### src/rtl/ram_word_sender_pkg.sv
// Shared types and widths for the RAM word sender (24-bit words sent as three UART bytes).
// Build option: RAM_WORD_SENDER_CHECKSUM_EN adds the CSUM state for a trailing XOR byte.
package ram_word_sender_pkg;

   localparam int unsigned BYTES_PER_WORD = 3;
   localparam int unsigned BYTE_W         = 8;
   localparam int unsigned WORD_W         = BYTES_PER_WORD * BYTE_W;
   localparam int unsigned IDX_W          = 2;

`ifdef RAM_WORD_SENDER_CHECKSUM_EN
   typedef enum logic [3:0] {
      IDLE, RD_REQ, RD_WAIT, LOAD, SEND, WAIT_HI, WAIT_LO, NEXT, CSUM, FINISH
   } state_t;
`else
   typedef enum logic [3:0] {
      IDLE, RD_REQ, RD_WAIT, LOAD, SEND, WAIT_HI, WAIT_LO, NEXT, FINISH
   } state_t;
`endif

endpackage

### src/rtl/ram_word_sender_if.sv
// RAM read port and UART tx port bundle; master is the sender, slave is the RAM/UART side.
interface ram_word_sender_if #(
   parameter int unsigned ADDR_W = 10
);
   import ram_word_sender_pkg::*;

   logic              ram_rd_en;
   logic [ADDR_W-1:0] ram_addr;
   logic [WORD_W-1:0] ram_rdata;
   logic              tx_busy;
   logic              tx_start;
   logic [BYTE_W-1:0] tx_data;

   modport master (
      output ram_rd_en, ram_addr, tx_start, tx_data,
      input  ram_rdata, tx_busy
   );

   modport slave (
      input  ram_rd_en, ram_addr, tx_start, tx_data,
      output ram_rdata, tx_busy
   );

endinterface

### src/rtl/ram_word_sender_tx_byte_handshake.sv
// Hands a single byte to the UART: wait idle, pulse tx_start, wait busy high then low.
module tx_byte_handshake
   import ram_word_sender_pkg::*;
(
   input  logic              clk,
   input  logic              reset,
   input  logic              go,
   input  logic [BYTE_W-1:0] data,
   input  logic              tx_busy,
   output logic              tx_start,
   output logic [BYTE_W-1:0] tx_data,
   output logic              byte_done
);

   state_t            state;
   logic [BYTE_W-1:0] hold;

   always_ff @(posedge clk or negedge reset) begin
      if (!reset) begin
         state     <= IDLE;
         hold      <= '0;
         tx_start  <= 1'b0;
         tx_data   <= '0;
         byte_done <= 1'b0;
      end else begin
         tx_start  <= 1'b0;
         byte_done <= 1'b0;
         case (state)
            IDLE: begin
               if (go) begin
                  hold  <= data;
                  state <= SEND;
               end
            end
            SEND: begin
               if (!tx_busy) begin
                  tx_start <= 1'b1;
                  tx_data  <= hold;
                  state    <= WAIT_HI;
               end
            end
            // busy rising means the UART has latched tx_data
            WAIT_HI: begin
               if (tx_busy) state <= WAIT_LO;
            end
            WAIT_LO: begin
               if (!tx_busy) begin
                  byte_done <= 1'b1;
                  state     <= IDLE;
               end
            end
            default: state <= IDLE;
         endcase
      end
   end

endmodule

### src/rtl/ram_word_sender.sv
// Reads word_count 24-bit RAM words from base_addr and sends each LSB-first as three UART bytes.
// Build option: RAM_WORD_SENDER_CHECKSUM_EN appends an XOR checksum byte after the last word.
module ram_word_sender
   import ram_word_sender_pkg::*;
#(
   parameter int unsigned ADDR_W  = 10,
   parameter int unsigned RAM_LAT = 1
) (
   input  logic              clk,
   input  logic              reset,
   input  logic              start,
   input  logic [ADDR_W-1:0] base_addr,
   input  logic [ADDR_W-1:0] word_count,
   ram_word_sender_if.master bus,
   output logic              busy,
   output logic              done
);

   localparam logic [1:0]       LAT_LAST = 2'(RAM_LAT > 1 ? RAM_LAT - 2 : 0);
   localparam logic [IDX_W-1:0] LAST_IDX = IDX_W'(BYTES_PER_WORD - 1);

   state_t            state;
   logic [ADDR_W-1:0] addr;
   logic [ADDR_W-1:0] words_left;
   logic [ADDR_W-1:0] ram_addr_q;
   logic              ram_rd_en_q;
   logic [WORD_W-1:0] shift_reg;
   logic [IDX_W-1:0]  byte_idx;
   logic [1:0]        lat_cnt;
   logic              go;
   logic              byte_done;
   logic [BYTE_W-1:0] hs_data;
   logic [ADDR_W-1:0] addr_inc;
   logic [ADDR_W-1:0] words_dec;

   assign addr_inc      = addr + ADDR_W'(1);
   assign words_dec     = words_left - ADDR_W'(1);
   assign bus.ram_rd_en = ram_rd_en_q;
   assign bus.ram_addr  = ram_addr_q;

`ifdef RAM_WORD_SENDER_CHECKSUM_EN
   logic [BYTE_W-1:0] csum;
   assign hs_data = (state == CSUM) ? csum : shift_reg[BYTE_W-1:0];
`else
   assign hs_data = shift_reg[BYTE_W-1:0];
`endif

   tx_byte_handshake u_hs (
      .clk       (clk),
      .reset     (reset),
      .go        (go),
      .data      (hs_data),
      .tx_busy   (bus.tx_busy),
      .tx_start  (bus.tx_start),
      .tx_data   (bus.tx_data),
      .byte_done (byte_done)
   );

   always_ff @(posedge clk or negedge reset) begin
      if (!reset) begin
         state       <= IDLE;
         addr        <= '0;
         words_left  <= '0;
         ram_addr_q  <= '0;
         ram_rd_en_q <= 1'b0;
         shift_reg   <= '0;
         byte_idx    <= '0;
         lat_cnt     <= '0;
         go          <= 1'b0;
         busy        <= 1'b0;
         done        <= 1'b0;
`ifdef RAM_WORD_SENDER_CHECKSUM_EN
         csum        <= '0;
`endif
      end else begin
         ram_rd_en_q <= 1'b0;
         go          <= 1'b0;
         done        <= 1'b0;
         case (state)
            IDLE: begin
               if (start) begin
                  busy <= 1'b1;
`ifdef RAM_WORD_SENDER_CHECKSUM_EN
                  csum <= '0;
`endif
                  if (word_count != '0) begin
                     addr        <= base_addr;
                     words_left  <= word_count;
                     ram_addr_q  <= base_addr;
                     ram_rd_en_q <= 1'b1;
                     state       <= RD_REQ;
                  end else begin
                     state <= FINISH;
                  end
               end
            end
            RD_REQ: begin
               lat_cnt <= '0;
               state   <= (RAM_LAT > 1) ? RD_WAIT : LOAD;
            end
            RD_WAIT: begin
               if (lat_cnt == LAT_LAST) state <= LOAD;
               else                     lat_cnt <= lat_cnt + 2'd1;
            end
            LOAD: begin
               shift_reg <= bus.ram_rdata;
               byte_idx  <= '0;
               go        <= 1'b1;
               state     <= SEND;
            end
            // Byte handshake runs in the sub-module; advance on each completed byte
            SEND: begin
               if (byte_done) begin
                  shift_reg <= shift_reg >> BYTE_W;
`ifdef RAM_WORD_SENDER_CHECKSUM_EN
                  csum      <= csum ^ shift_reg[BYTE_W-1:0];
`endif
                  if (byte_idx != LAST_IDX) begin
                     byte_idx <= byte_idx + IDX_W'(1);
                     go       <= 1'b1;
                  end else begin
                     state <= NEXT;
                  end
               end
            end
            NEXT: begin
               addr       <= addr_inc;
               words_left <= words_dec;
               if (words_dec != '0) begin
                  ram_addr_q  <= addr_inc;
                  ram_rd_en_q <= 1'b1;
                  state       <= RD_REQ;
               end else begin
`ifdef RAM_WORD_SENDER_CHECKSUM_EN
                  go    <= 1'b1;
                  state <= CSUM;
`else
                  state <= FINISH;
`endif
               end
            end
`ifdef RAM_WORD_SENDER_CHECKSUM_EN
            CSUM: begin
               if (byte_done) state <= FINISH;
            end
`endif
            FINISH: begin
               done  <= 1'b1;
               busy  <= 1'b0;
               state <= IDLE;
            end
            default: state <= IDLE;
         endcase
      end
   end

endmodule

### src/flat_wrapper.sv
// flat-port wrapper written by rule: the top's interface ports become plain ports
module ram_word_sender_flat import ram_word_sender_pkg::*;
#(
   parameter int unsigned ADDR_W  = 10,
   parameter int unsigned RAM_LAT = 1
)
  (clk, reset, start, base_addr, word_count, busy, done, bus_ram_rd_en, bus_ram_addr, bus_tx_start, bus_tx_data, bus_ram_rdata, bus_tx_busy);
  ram_word_sender_if #(.ADDR_W(ADDR_W)) bus_i ();
  input  logic clk;
  input  logic reset;
  input  logic start;
  input  logic [ADDR_W-1:0] base_addr;
  input  logic [ADDR_W-1:0] word_count;
  output logic busy;
  output logic done;
  output wire logic [$bits(bus_i.ram_rd_en)-1:0] bus_ram_rd_en;
  output wire logic [$bits(bus_i.ram_addr)-1:0] bus_ram_addr;
  output wire logic [$bits(bus_i.tx_start)-1:0] bus_tx_start;
  output wire logic [$bits(bus_i.tx_data)-1:0] bus_tx_data;
  input wire logic [$bits(bus_i.ram_rdata)-1:0] bus_ram_rdata;
  input wire logic [$bits(bus_i.tx_busy)-1:0] bus_tx_busy;
  assign bus_ram_rd_en = bus_i.ram_rd_en;
  assign bus_ram_addr = bus_i.ram_addr;
  assign bus_tx_start = bus_i.tx_start;
  assign bus_tx_data = bus_i.tx_data;
  assign bus_i.ram_rdata = bus_ram_rdata;
  assign bus_i.tx_busy = bus_tx_busy;
  ram_word_sender #(.ADDR_W(ADDR_W), .RAM_LAT(RAM_LAT)) u_core (.clk(clk), .reset(reset), .start(start), .base_addr(base_addr), .word_count(word_count), .bus(bus_i), .busy(busy), .done(done));
endmodule
### config.mk
export PLATFORM = asap7
export DESIGN_NAME = ram_word_sender_flat
export DESIGN_NICKNAME = d
export VERILOG_FILES = /design/src/rtl/ram_word_sender_pkg.sv /design/src/rtl/ram_word_sender_if.sv /design/src/rtl/ram_word_sender_tx_byte_handshake.sv /design/src/rtl/ram_word_sender.sv /design/src/flat_wrapper.sv
export SDC_FILE = /design/constraint.sdc
export NUM_CORES = 1
export LEC_CHECK = 0
export ABC_AREA = 1
export BUFFER_PORTS_ARGS = -buffer_cell BUFx2_ASAP7_75t_R
export CAP_MARGIN = 20
export CELL_PAD_IN_SITES_DETAIL_PLACEMENT = 1
export CELL_PAD_IN_SITES_GLOBAL_PLACEMENT = 1
export CORE_MARGIN = 1
export CORE_UTILIZATION = 42
export CORNER = TC
export CTS_BUF_LIST = BUFx8_ASAP7_75t_R BUFx16f_ASAP7_75t_R
export DETAILED_ROUTE_END_ITERATION = 12
export GPL_ROUTABILITY_DRIVEN = 1
export PLACE_DENSITY_LB_ADDON = 0.25
export SLEW_MARGIN = 20
export SYNTH_ARGS = -nofsm -noshare
export SYNTH_HDL_FRONTEND = slang
export SYNTH_SLANG_ARGS = --single-unit
### constraint.sdc
# times in ps, capacitances in fF
create_clock -name clk -period 300 [get_ports clk]
set_clock_uncertainty 20 [all_clocks]
set_input_delay 30 -clock clk [delete_from_list [all_inputs] [get_ports clk]]
set_output_delay 30 -clock clk [all_outputs]
set_load 2 [all_outputs]
==> results.json, run 1 <==
{
  "syn_area_um2": 68.8,
  "grt_pass1_wl_um": 2480,
  "grt_use_total_pct": 9.01,
  "largest_reg_flops": 24,
  "finalMaxSlewViolations": 0,
  "synthCells": 499,
  "rsz0062_at_grt": "yes",
  "worst_ep_required_time_ps": 316,
  "cts_tree": "done",
  "min_path_type": "input port to flop",
  "wl_m3_um": 846,
  "worst_r2r_endpoint": "u_core.bus.ram_addr[9]",
  "critPathMaxFanout": 5,
  "fin_nets": 805,
  "grt_pass1_vias": 5256,
  "wl_m2_um": 545,
  "yosys.area_share.simple_pct": 22.4,
  "hpwl_um": 1090,
  "num_rows": 47,
  "cts_buffer_depth": 2,
  "layout_common_cells": "BUFx2 (121), DFFASRHQNx1 (87), TIEHIx1 (87)",
  "r2r_cells": 10,
  "status": "complete, but fails checks",
  "wl_per_cell_um": 1.82,
  "synthAdderAreaFrac_pct": 0,
  "period_needed_ps": 305,
  "diodes": 0,
  "fin_crit_sh_pct": 102,
  "placed_area_um2": 83.0,
  "ios": 70,
  "crit_arrival_ps": 321,
  "crit_type": "flop to flop",
  "max_clock_freq_ghz": 3.28,
  "endpoint_kind": "flop",
  "die_y_um": 14.8,
  "power_density_nw_per_um2": 19900,
  "drive_above_1_share_pct": 33.1,
  "gp_congestion": 0.533,
  "start_util_pct": 42.6,
  "core_um2": 162,
  "routed_wirelength_um": 1550,
  "grt_max_degree": 38,
  "final-setup-viol-count": 8,
  "synth_comb_area_leader": "simple AND/OR/NAND/NOR gates",
  "critPathLaunch": "u_core.words_left[3]",
  "dr_total_vias": 5205,
  "syn2layout_area_growth_pct": 31.6,
  "avgSynthCellArea_um2": 0.138,
  "post-place-ws_ps": -5.73,
  "cts_root_buf": "BUFx8",
  "synth_xor_area_share_pct": 0.699,
  "yosys_warnings": 1,
  "m2_usage_pct": 18.6,
  "via_per_inst": 6.10,
  "cts_made_buffers": 9,
  "dieWidth_um": 14.8,
  "ys_ff_latch": 87,
  "crit_end": "u_core.bus.ram_addr[9]",
  "wl_m4_um": 107,
  "hold_viol": 0,
  "vdd_drop_max_mv": 5.23,
  "clock_latency_ps": 54,
  "die-area_um2": 219,
  "m4_usage_pct": 1.83,
  "drtIter0Drc": 114,
  "io_buffers": 69,
  "ys_seq_area_share_pct": 47.9,
  "grt_util_m3_pct": 20.1,
  "regToRegSetupSlack_ps": -5,
  "worst_slack_ps": -4.76,
  "drcViolationCount": 0,
  "synth-compound-area-share_pct": 20.7,
  "overflow": 0,
  "startpoint_type": "flop",
  "clk_pin_slew_ps": 17,
  "r2r_start": "u_core.words_left[3]",
  "p_total_uw": 1800,
  "finalInstanceArea_um2": 90.6,
  "final_common_cell": "BUFx2",
  "violations": "setup timing",
  "p_leak_uw": 0.0645,
  "cts_sinks": 87,
  "relSlewSlack_pct": 48.2,
  "top_usage_layer": "M3",
  "first_pass_iters": 4,
  "maxCapViolCount": 0,
  "h-tree-depth": 3,
  "yosysUniqueCellTypes": 32,
  "final_antenna_net_count": 0,
  "tightest_slew_ps": 166
}
## stage by stage
stage | setup TNS [ps] | cells | utilization (%) | hold slack [ps]
floorplan | -188 | 585 | - | -11.2
global placement | -0.950 | 773 | 51.3 | 32.8
detailed placement | -36.1 | 773 | 51.3 | 32.9
CTS | -13.9 | 841 | 55.1 | 1.10
global route | -137 | 853 | 56.0 | 1.63
finish | -17.4 | 853 | 56.0 | 2.09
## worst min-delay path by stage
| stage | from | endpoint | slack [ps] | depth (start not counted) |
|---|---|---|---|---|
| final | word_count[6] | u_core.words_left[6] | 2 | 4 |
| after global routing | word_count[6] | u_core.words_left[6] | 2 | 4 |
| after CTS | base_addr[7] | u_core.bus.ram_addr[7] | 1 | 5 |
| after detailed placement | reset | u_core.u_hs.tx_data[2] | 33 | 1 |
| after global placement | reset | u_core.u_hs.tx_data[5] | 33 | 1 |
| after floorplan | reset | u_core.addr[0] | -11 | 0 |
## kinds of logic after synthesis
logic type,Yosys count
flops,87
compound gates,144
simple gates,160
other cells,1
buf+inv,104
xor+xnor,3
## cells in the mapped netlist
library cell | count | share of area, %
INVx3 | 2 | 0.21
BUFx4f | 1 | 0.17
NAND2x1 | 27 | 3.4
BUFx6f | 2 | 0.42
OR3x1 | 4 | 0.51
AND3x1 | 18 | 2.3
BUFx12f | 1 | 0.38
NOR3x1 | 5 | 1.2
OA211x2 | 1 | 0.17
TIEHIx1 | 1 | 0.064
NAND2x2 | 4 | 0.85
AND2x4 | 3 | 0.64
INVx1 | 79 | 5.0
NAND3x1 | 4 | 0.93
NOR2x1 | 68 | 8.6
AND4x1 | 5 | 0.74
BUFx2 | 12 | 1.3
BUFx3 | 4 | 0.51
OAI21x1 | 17 | 2.9
AOI22x1 | 1 | 0.21
INVx2 | 3 | 0.25
OAI22x1 | 3 | 0.64
AO21x1 | 86 | 11
OA22x2 | 1 | 0.21
DFFASRHQNx1 | 87 | 48
AOI21x1 | 13 | 2.2
NOR2x2 | 5 | 1.1
XOR2x2 | 3 | 0.70
OR4x1 | 1 | 0.15
OA21x2 | 14 | 2.1
AND2x2 | 16 | 2.0
AO32x1 | 8 | 1.4
## area by class of cell
type	count	area, um2
timing repair buffer	181	15.0
clock buffer	10	1.75
tap	94	2.74
tie	87	3.81
inverter	84	3.83
fill	1230	71.1
sequential	87	33.0
clock inverter	3	0.175
multi-input combinational	307	30.3
## where the power goes
part / internal [uW] / total (uW) / switching (uW)
registers: 541 / 653 / 112
logic: 448 / 923 / 475
clock network: 116 / 229 / 113
total: 1100 / 1800 / 700
## critical path, stage by stage (launching register included)
cell,delay (ps)
DFFASRHQNx1,64
BUFx3,24
AND4x1,39
AOI21x1,17
NOR2x2,18
INVx3,12
NOR2x2,11
AOI21x1,20
BUFx6f,31
BUFx6f,19
AOI21x1,10
## layer usage
| layer | up-vias | share of wire (%) |
|---|---|---|
| M2 | 2875 | 35 |
| M1 | 2030 | - |
| M4 | 54 | 6.9 |
| M5 | 0 | 3.5 |
| M3 | 246 | 54 |
| M6 | 0 | 0 |
| M7 | - | 0 |
## repair_timing
| action | CTS | global route |
|---|---|---|
| pin swaps | 6 | 4 |
| cloned | 2 | 1 |
| endpoints found under the setup margin | 14 | 46 |
| setup buffers | 2 | 10 |
| gates resized for setup | 8 | 12 |
| hold buffers | 51 | 1 |
| endpoints found under the hold margin | 80 | 1 |
Power figures use the tool's default switching activity.
==> run 2, diff against run 1 <==
--- a/config.mk
+++ b/config.mk
@@ -16,7 +16,7 @@
 export CTS_BUF_LIST = BUFx8_ASAP7_75t_R BUFx16f_ASAP7_75t_R
 export DETAILED_ROUTE_END_ITERATION = 12
 export GPL_ROUTABILITY_DRIVEN = 1
-export PLACE_DENSITY_LB_ADDON = 0.25
+export PLACE_DENSITY_LB_ADDON = 0.12
 export SLEW_MARGIN = 20
 export SYNTH_ARGS = -nofsm -noshare
 export SYNTH_HDL_FRONTEND = slang
==> constraint.sdc (replaced) <==
# times in ps, capacitances in fF
create_clock -name clk -period 300 [get_ports clk]
set_clock_uncertainty 20 [all_clocks]
set_input_delay 60 -clock clk [delete_from_list [all_inputs] [get_ports clk]]
set_output_delay 60 -clock clk [all_outputs]
set_load 2 [all_outputs]
==> run 2 against run 1 <==
  * The run now ends clean
  * Power decreased by 0.44%
  * Cell area decreased by 4.1%
  * First-iteration DRC count increased by 0.88%
  * Die area unchanged
  * Non-clock buffer count decreased by 50
  * Worst hold slack improved by 2.8 ps
  * Routed wire length decreased by 9.1%
  * Clock-buffer cell count unchanged
  * Via count decreased by 5.3%
  * Critical path depth decreased by 1
==> results.json, run 2 (synthesis gave the netlist of run 1 again) <==
{
  "ios": 70,
  "cp_slowest_stage_delay_ps": 66,
  "p_leak_uw": 0.0607,
  "num_rows": 47,
  "cpMostUsedCell": "OAI21x1",
  "slowest_stage": "DFFASRHQNx1",
  "diodes": 0,
  "worst_ep_required_time_ps": 316,
  "h-tree-depth": 3,
  "final-setup-viol-count": 0,
  "relSlewSlack_pct": 57.2,
  "cts_made_buffers": 9,
  "m4_usage_pct": 1.81,
  "start_util_pct": 42.6,
  "clk_pin_slew_ps": 18,
  "placed_area_um2": 83.7,
  "layout_common_cells": "DFFASRHQNx1 (87), TIEHIx1 (87), AO21x1 (86)",
  "status": "finished clean",
  "rsz0062_at_grt": "yes",
  "first_pass_iters": 3,
  "grt_max_degree": 36,
  "drive_above_1_share_pct": 28.2,
  "via_per_inst": 6.12,
  "hpwl_um": 1080,
  "vdd_drop_max_mv": 4.65,
  "fin_crit_sh_pct": 99.8,
  "top_usage_layer": "M3",
  "dieWidth_um": 14.8,
  "gp_congestion": 0.551,
  "die-area_um2": 219,
  "grt_use_total_pct": 8.37,
  "routed_wirelength_um": 1410,
  "clock_latency_ps": 55,
  "crit_chain": "BUFx3 -> NAND2x1 -> NOR2x1 -> AO21x1 -> OAI21x1 -> AOI21x1 -> BUFx6f -> BUFx4f -> OAI21x1",
  "drtIter0Drc": 115,
  "endpoint_kind": "flop",
  "cts_sinks": 87,
  "fin_util_pct": 53.8,
  "max_clock_freq_ghz": 3.34,
  "syn2layout_area_growth_pct": 26.3,
  "min_path_type": "input port to async pin",
  "io_buffers": 69,
  "cts_root_buf": "BUFx8",
  "tightest_slew_ps": 137,
  "die_y_um": 14.8,
  "finalInstanceArea_um2": 86.9,
  "grt_pass1_wl_um": 2320,
  "crit_arrival_ps": 315,
  "cts_buffer_depth": 2,
  "hold_viol": 0,
  "power_density_nw_per_um2": 20700,
  "finalMaxSlewViolations": 0,
  "m2_usage_pct": 17.5,
  "period_needed_ps": 300,
  "cp_num_buf_inv": 3,
  "critical-path-top-delay-family": "compound AO/OA/AOI/OAI gates",
  "dr_total_vias": 4931,
  "largest_reg_flops": 24,
  "fin_setup_tns_ps": 0,
  "final_antenna_net_count": 0,
  "maxCapViolCount": 0,
  "overflow": 0,
  "regToRegSetupSlack_ps": 0.5,
  "wl_per_cell_um": 1.75,
  "critPathLaunch": "u_core.state[3]",
  "drcViolationCount": 0,
  "crit_type": "flop to flop",
  "grt_pass1_vias": 5057,
  "core_um2": 162,
  "grt_util_m3_pct": 18.3,
  "fin_nets": 755,
  "cts_tree": "done",
  "critPathMaxFanout": 7,
  "r2r_start": "u_core.state[3]",
  "startpoint_type": "flop"
}
[run 2: changes by cell type in the layout (fill, tap and decap cells not counted)]
cell     before  now
AO21x1       85   86
AO21x2        1    0
BUFx2       121   69
BUFx3        43   49
BUFx4f        1    3
BUFx5         1    0
BUFx6f       15   10
INVx1        78   77
INVx3         3    4
INVx5         0    1
INVx6         0    2
NAND2x1      24   27
NAND2x2       7    4
[run 2: final cells by class]
class,instances,area [um2]
well taps,94,2.74
repair buffers,131,11.1
multi-input cells,307,30.2
tie cells,87,3.81
clock inverters,6,0.539
flip-flops and latches,87,33.0
clock buffers,10,1.75
inverters,84,3.83
fillers,1185,74.8
[run 2: stage by stage]
| stage | hold slack (ps) | setup WS [ps] | cells | total power [uW] |
|---|---|---|---|---|
| 5_1_grt | 4.24 | -11.5 | 806 | 1870 |
| 3_3_place_gp | 37.0 | -1.07 | 781 | 1510 |
| 6_report | 4.93 | 0.471 | 806 | 1800 |
| 2_1_floorplan | 18.8 | -15.7 | 585 | 1310 |
| 4_1_cts | 5.18 | -0.490 | 804 | 1800 |
| 3_5_place_dp | 37.2 | -5.23 | 781 | 1530 |
[run 2: metal layers]
| layer | vias up | routed length [um] |
|---|---|---|
| M1 | 1933 | - |
| M2 | 2774 | 524 |
| M3 | 177 | 755 |
| M4 | 47 | 79 |
| M5 | 0 | 53 |
| M6 | 0 | 0 |
| M7 | - | 0 |
[run 2: worst paths after layout]
kind	endpoint	cells after the start
hold reg to reg	u_core.bus.ram_addr[0]	1
min in group clk	u_core.shift_reg[21]	2
hold / removal	u_core.shift_reg[13]	2
max in group asynchronous	u_core.addr[5]	3
setup reg to reg	u_core.bus.ram_addr[1]	9
setup / recovery	u_core.bus.ram_addr[1]	9
[run 2: timing repair]
item,CTS,global route
setup buffers,5,2
endpoints found under the hold margin,26,0
gates resized for setup,4,6
pin swaps,2,3
endpoints found under the setup margin,19,38
gates cloned,1,0
hold buffers,1,0
[run 2: report_power, final]
part	internal, uW	switching [uW]
sequential	540	113
combinational	429	460
clock	124	132
==> run 3, diff against run 2 <==
==> constraint.sdc (replaced) <==
# times in ps, capacitances in fF
create_clock -name clk -period 270 [get_ports clk]
set_clock_uncertainty 20 [all_clocks]
set_input_delay 54 -clock clk [delete_from_list [all_inputs] [get_ports clk]]
set_output_delay 54 -clock clk [all_outputs]
set_load 2 [all_outputs]
==> run 3 against run 2 <==
  * The flow now finishes with violations (setup timing)
  * Global-route usage is 0.51 points higher
  * Combinational power is 28% higher
  * Final cell count is 6.9% higher
  * Clock power is 7% higher
  * First-iteration DRC count is 19% lower
  * Routed wire length is 7.4% higher
  * Clock-buffer cell count stayed put
  * Sequential share of layout area is 2.7 points lower
  * Critical endpoint is now u_core.bus.ram_addr[3]
==> results.json, run 3 (synthesis gave the netlist of run 1 again) <==
{
  "wl_m3_um": 815,
  "regToRegSetupSlack_ps": -34,
  "hold_depth": 2,
  "diodes": 0,
  "crit_type": "flop to flop",
  "final-setup-viol-count": 61,
  "start_util_pct": 42.6,
  "startpoint_type": "flop",
  "cts_sinks": 87,
  "fin_util_pct": 57.8,
  "via_per_inst": 5.98,
  "tightest_slew_ps": 120,
  "fin_nets": 811,
  "ios": 70,
  "max_clock_freq_ghz": 3.29,
  "core_um2": 162,
  "fin_setup_tns_ps": -1124,
  "period_needed_ps": 304,
  "fin_crit_sh_pct": 112,
  "grt_pass1_vias": 5279,
  "overflow": 0,
  "layout_common_cells": "DFFASRHQNx1 (87), TIEHIx1 (87), AO21x1 (85)",
  "die_y_um": 14.8,
  "timing.hold.ws_ps": 2.29,
  "grt_use_total_pct": 8.88,
  "finalMaxSlewViolations": 0,
  "power_density_nw_per_um2": 22900,
  "worst_ep_required_time_ps": 285,
  "hold_start": "bus_ram_rdata[20]",
  "cts_buffer_depth": 2,
  "num_rows": 47,
  "largest_reg_flops": 24,
  "p_leak_uw": 0.0722,
  "cts_tree": "done",
  "critPathMaxFanout": 8,
  "h-tree-depth": 3,
  "post-place-ws_ps": -39.0,
  "violations": "setup timing",
  "hpwl_um": 1130,
  "clk_pin_slew_ps": 18,
  "maxCapViolCount": 0,
  "clock_latency_ps": 55,
  "hold_viol": 0,
  "io_buffers": 69,
  "first_pass_iters": 4,
  "vdd_drop_max_mv": 5.47,
  "gp_congestion": 0.543,
  "dieWidth_um": 14.8,
  "wl_m2_um": 557,
  "crit_arrival_ps": 319,
  "routed_wirelength_um": 1520,
  "wl_m4_um": 92,
  "syn2layout_area_growth_pct": 35.8,
  "wl_per_cell_um": 1.76,
  "r2r_start": "u_core.words_left[3]",
  "dr_total_vias": 5158,
  "r2r_cells": 9,
  "drive_above_1_share_pct": 35.4,
  "status": "complete, but fails checks",
  "worst_slack_ps": -33.7,
  "holdPathEnd": "u_core.shift_reg[20]",
  "grt_pass1_wl_um": 2470,
  "relSlewSlack_pct": 62.4,
  "drcViolationCount": 0,
  "cts_root_buf": "BUFx8",
  "die-area_um2": 219,
  "cts_made_buffers": 9,
  "endpoint_kind": "flop",
  "final_antenna_net_count": 0,
  "rsz0062_at_grt": "yes",
  "min_path_type": "input port to flop",
  "worst_r2r_endpoint": "u_core.bus.ram_addr[3]",
  "grt_max_degree": 32,
  "drtIter0Drc": 93
}
==> run 3: cell types whose count changed in the layout (fill, tap and decap cells not counted), moves of 6 or more <==
cell / previous run / this run
BUFx2: 69 / 78
BUFx3: 49 / 79
BUFx6f: 10 / 26
NOR2x1: 68 / 62
NOR2x2: 5 / 11
==> run 3: repair_timing <==
action	4_1_cts	5_1_grt
setup buffers	15	13
cloned	4	1
endpoints found under the setup margin	63	61
pin swaps	17	14
gates resized for setup	28	10
endpoints found under the hold margin	33	3
hold buffers	6	3
==> run 3: stage by stage <==
| stage | cells | power (uW) | instance area, um2 |
|---|---|---|---|
| floorplan | 585 | 1480 | 73.3 |
| global placement | 806 | 1730 | 86.6 |
| detailed placement | 806 | 1750 | 86.6 |
| CTS | 846 | 2100 | 91.8 |
| global route | 862 | 2220 | 93.5 |
| finish | 862 | 2140 | 93.5 |
==> run 3: worst max path at each step <==
stage | cells after the start | startpoint | to
2_1_floorplan | 11 | u_core.words_left[0] | u_core.bus.ram_addr[0]
3_3_place_gp | 9 | u_core.state[3] | u_core.bus.ram_addr[7]
3_5_place_dp | 10 | u_core.words_left[3] | u_core.bus.ram_addr[3]
4_1_cts | 10 | u_core.words_left[0] | u_core.bus.ram_addr[3]
5_1_grt | 10 | u_core.state[1] | u_core.bus.ram_addr[3]
6_report | 9 | u_core.words_left[3] | u_core.bus.ram_addr[3]
==> run 3: layer usage <==
| metal | GRT usage [%] | share of wire (%) | vias up |
|---|---|---|---|
| M2 | 18.3 | 37 | 2887 |
| M1 | - | - | 2045 |
| M3 | 19.8 | 54 | 181 |
| M7 | 0 | 0 | - |
| M5 | 2.92 | 3.5 | 0 |
| M6 | 0 | 0 | 0 |
| M4 | 1.96 | 6.1 | 45 |
==> run 3: area by class of cell <==
class,instances,area [um2]
Sequential cell,87,33.0
Clock inverter,6,0.452
Timing Repair inverter,1,0.0875
Timing Repair Buffer,186,16.8
Fill cell,1206,68.2
Clock buffer,10,1.75
Multi-Input combinational cell,307,30.9
Tap cell,94,2.74
Tie cell,87,3.81
Inverter,84,3.98
==> run 3: critical path: stages (launching register included) <==
cell and delay [ps]:
DFFASRHQNx1 63, BUFx3 23, AND4x1 40, AND2x2 31, NAND2x2 12, NOR2x2 13, AOI21x1 16, BUFx6f 28
BUFx6f 21, OAI21x1 12
==> run 3: power breakdown <==
group | total (uW) | internal, uW | switching, uW
logic | 1140 | 578 | 562
clock network | 274 | 135 | 140
registers | 722 | 600 | 122
total | 2140 | 1310 | 824
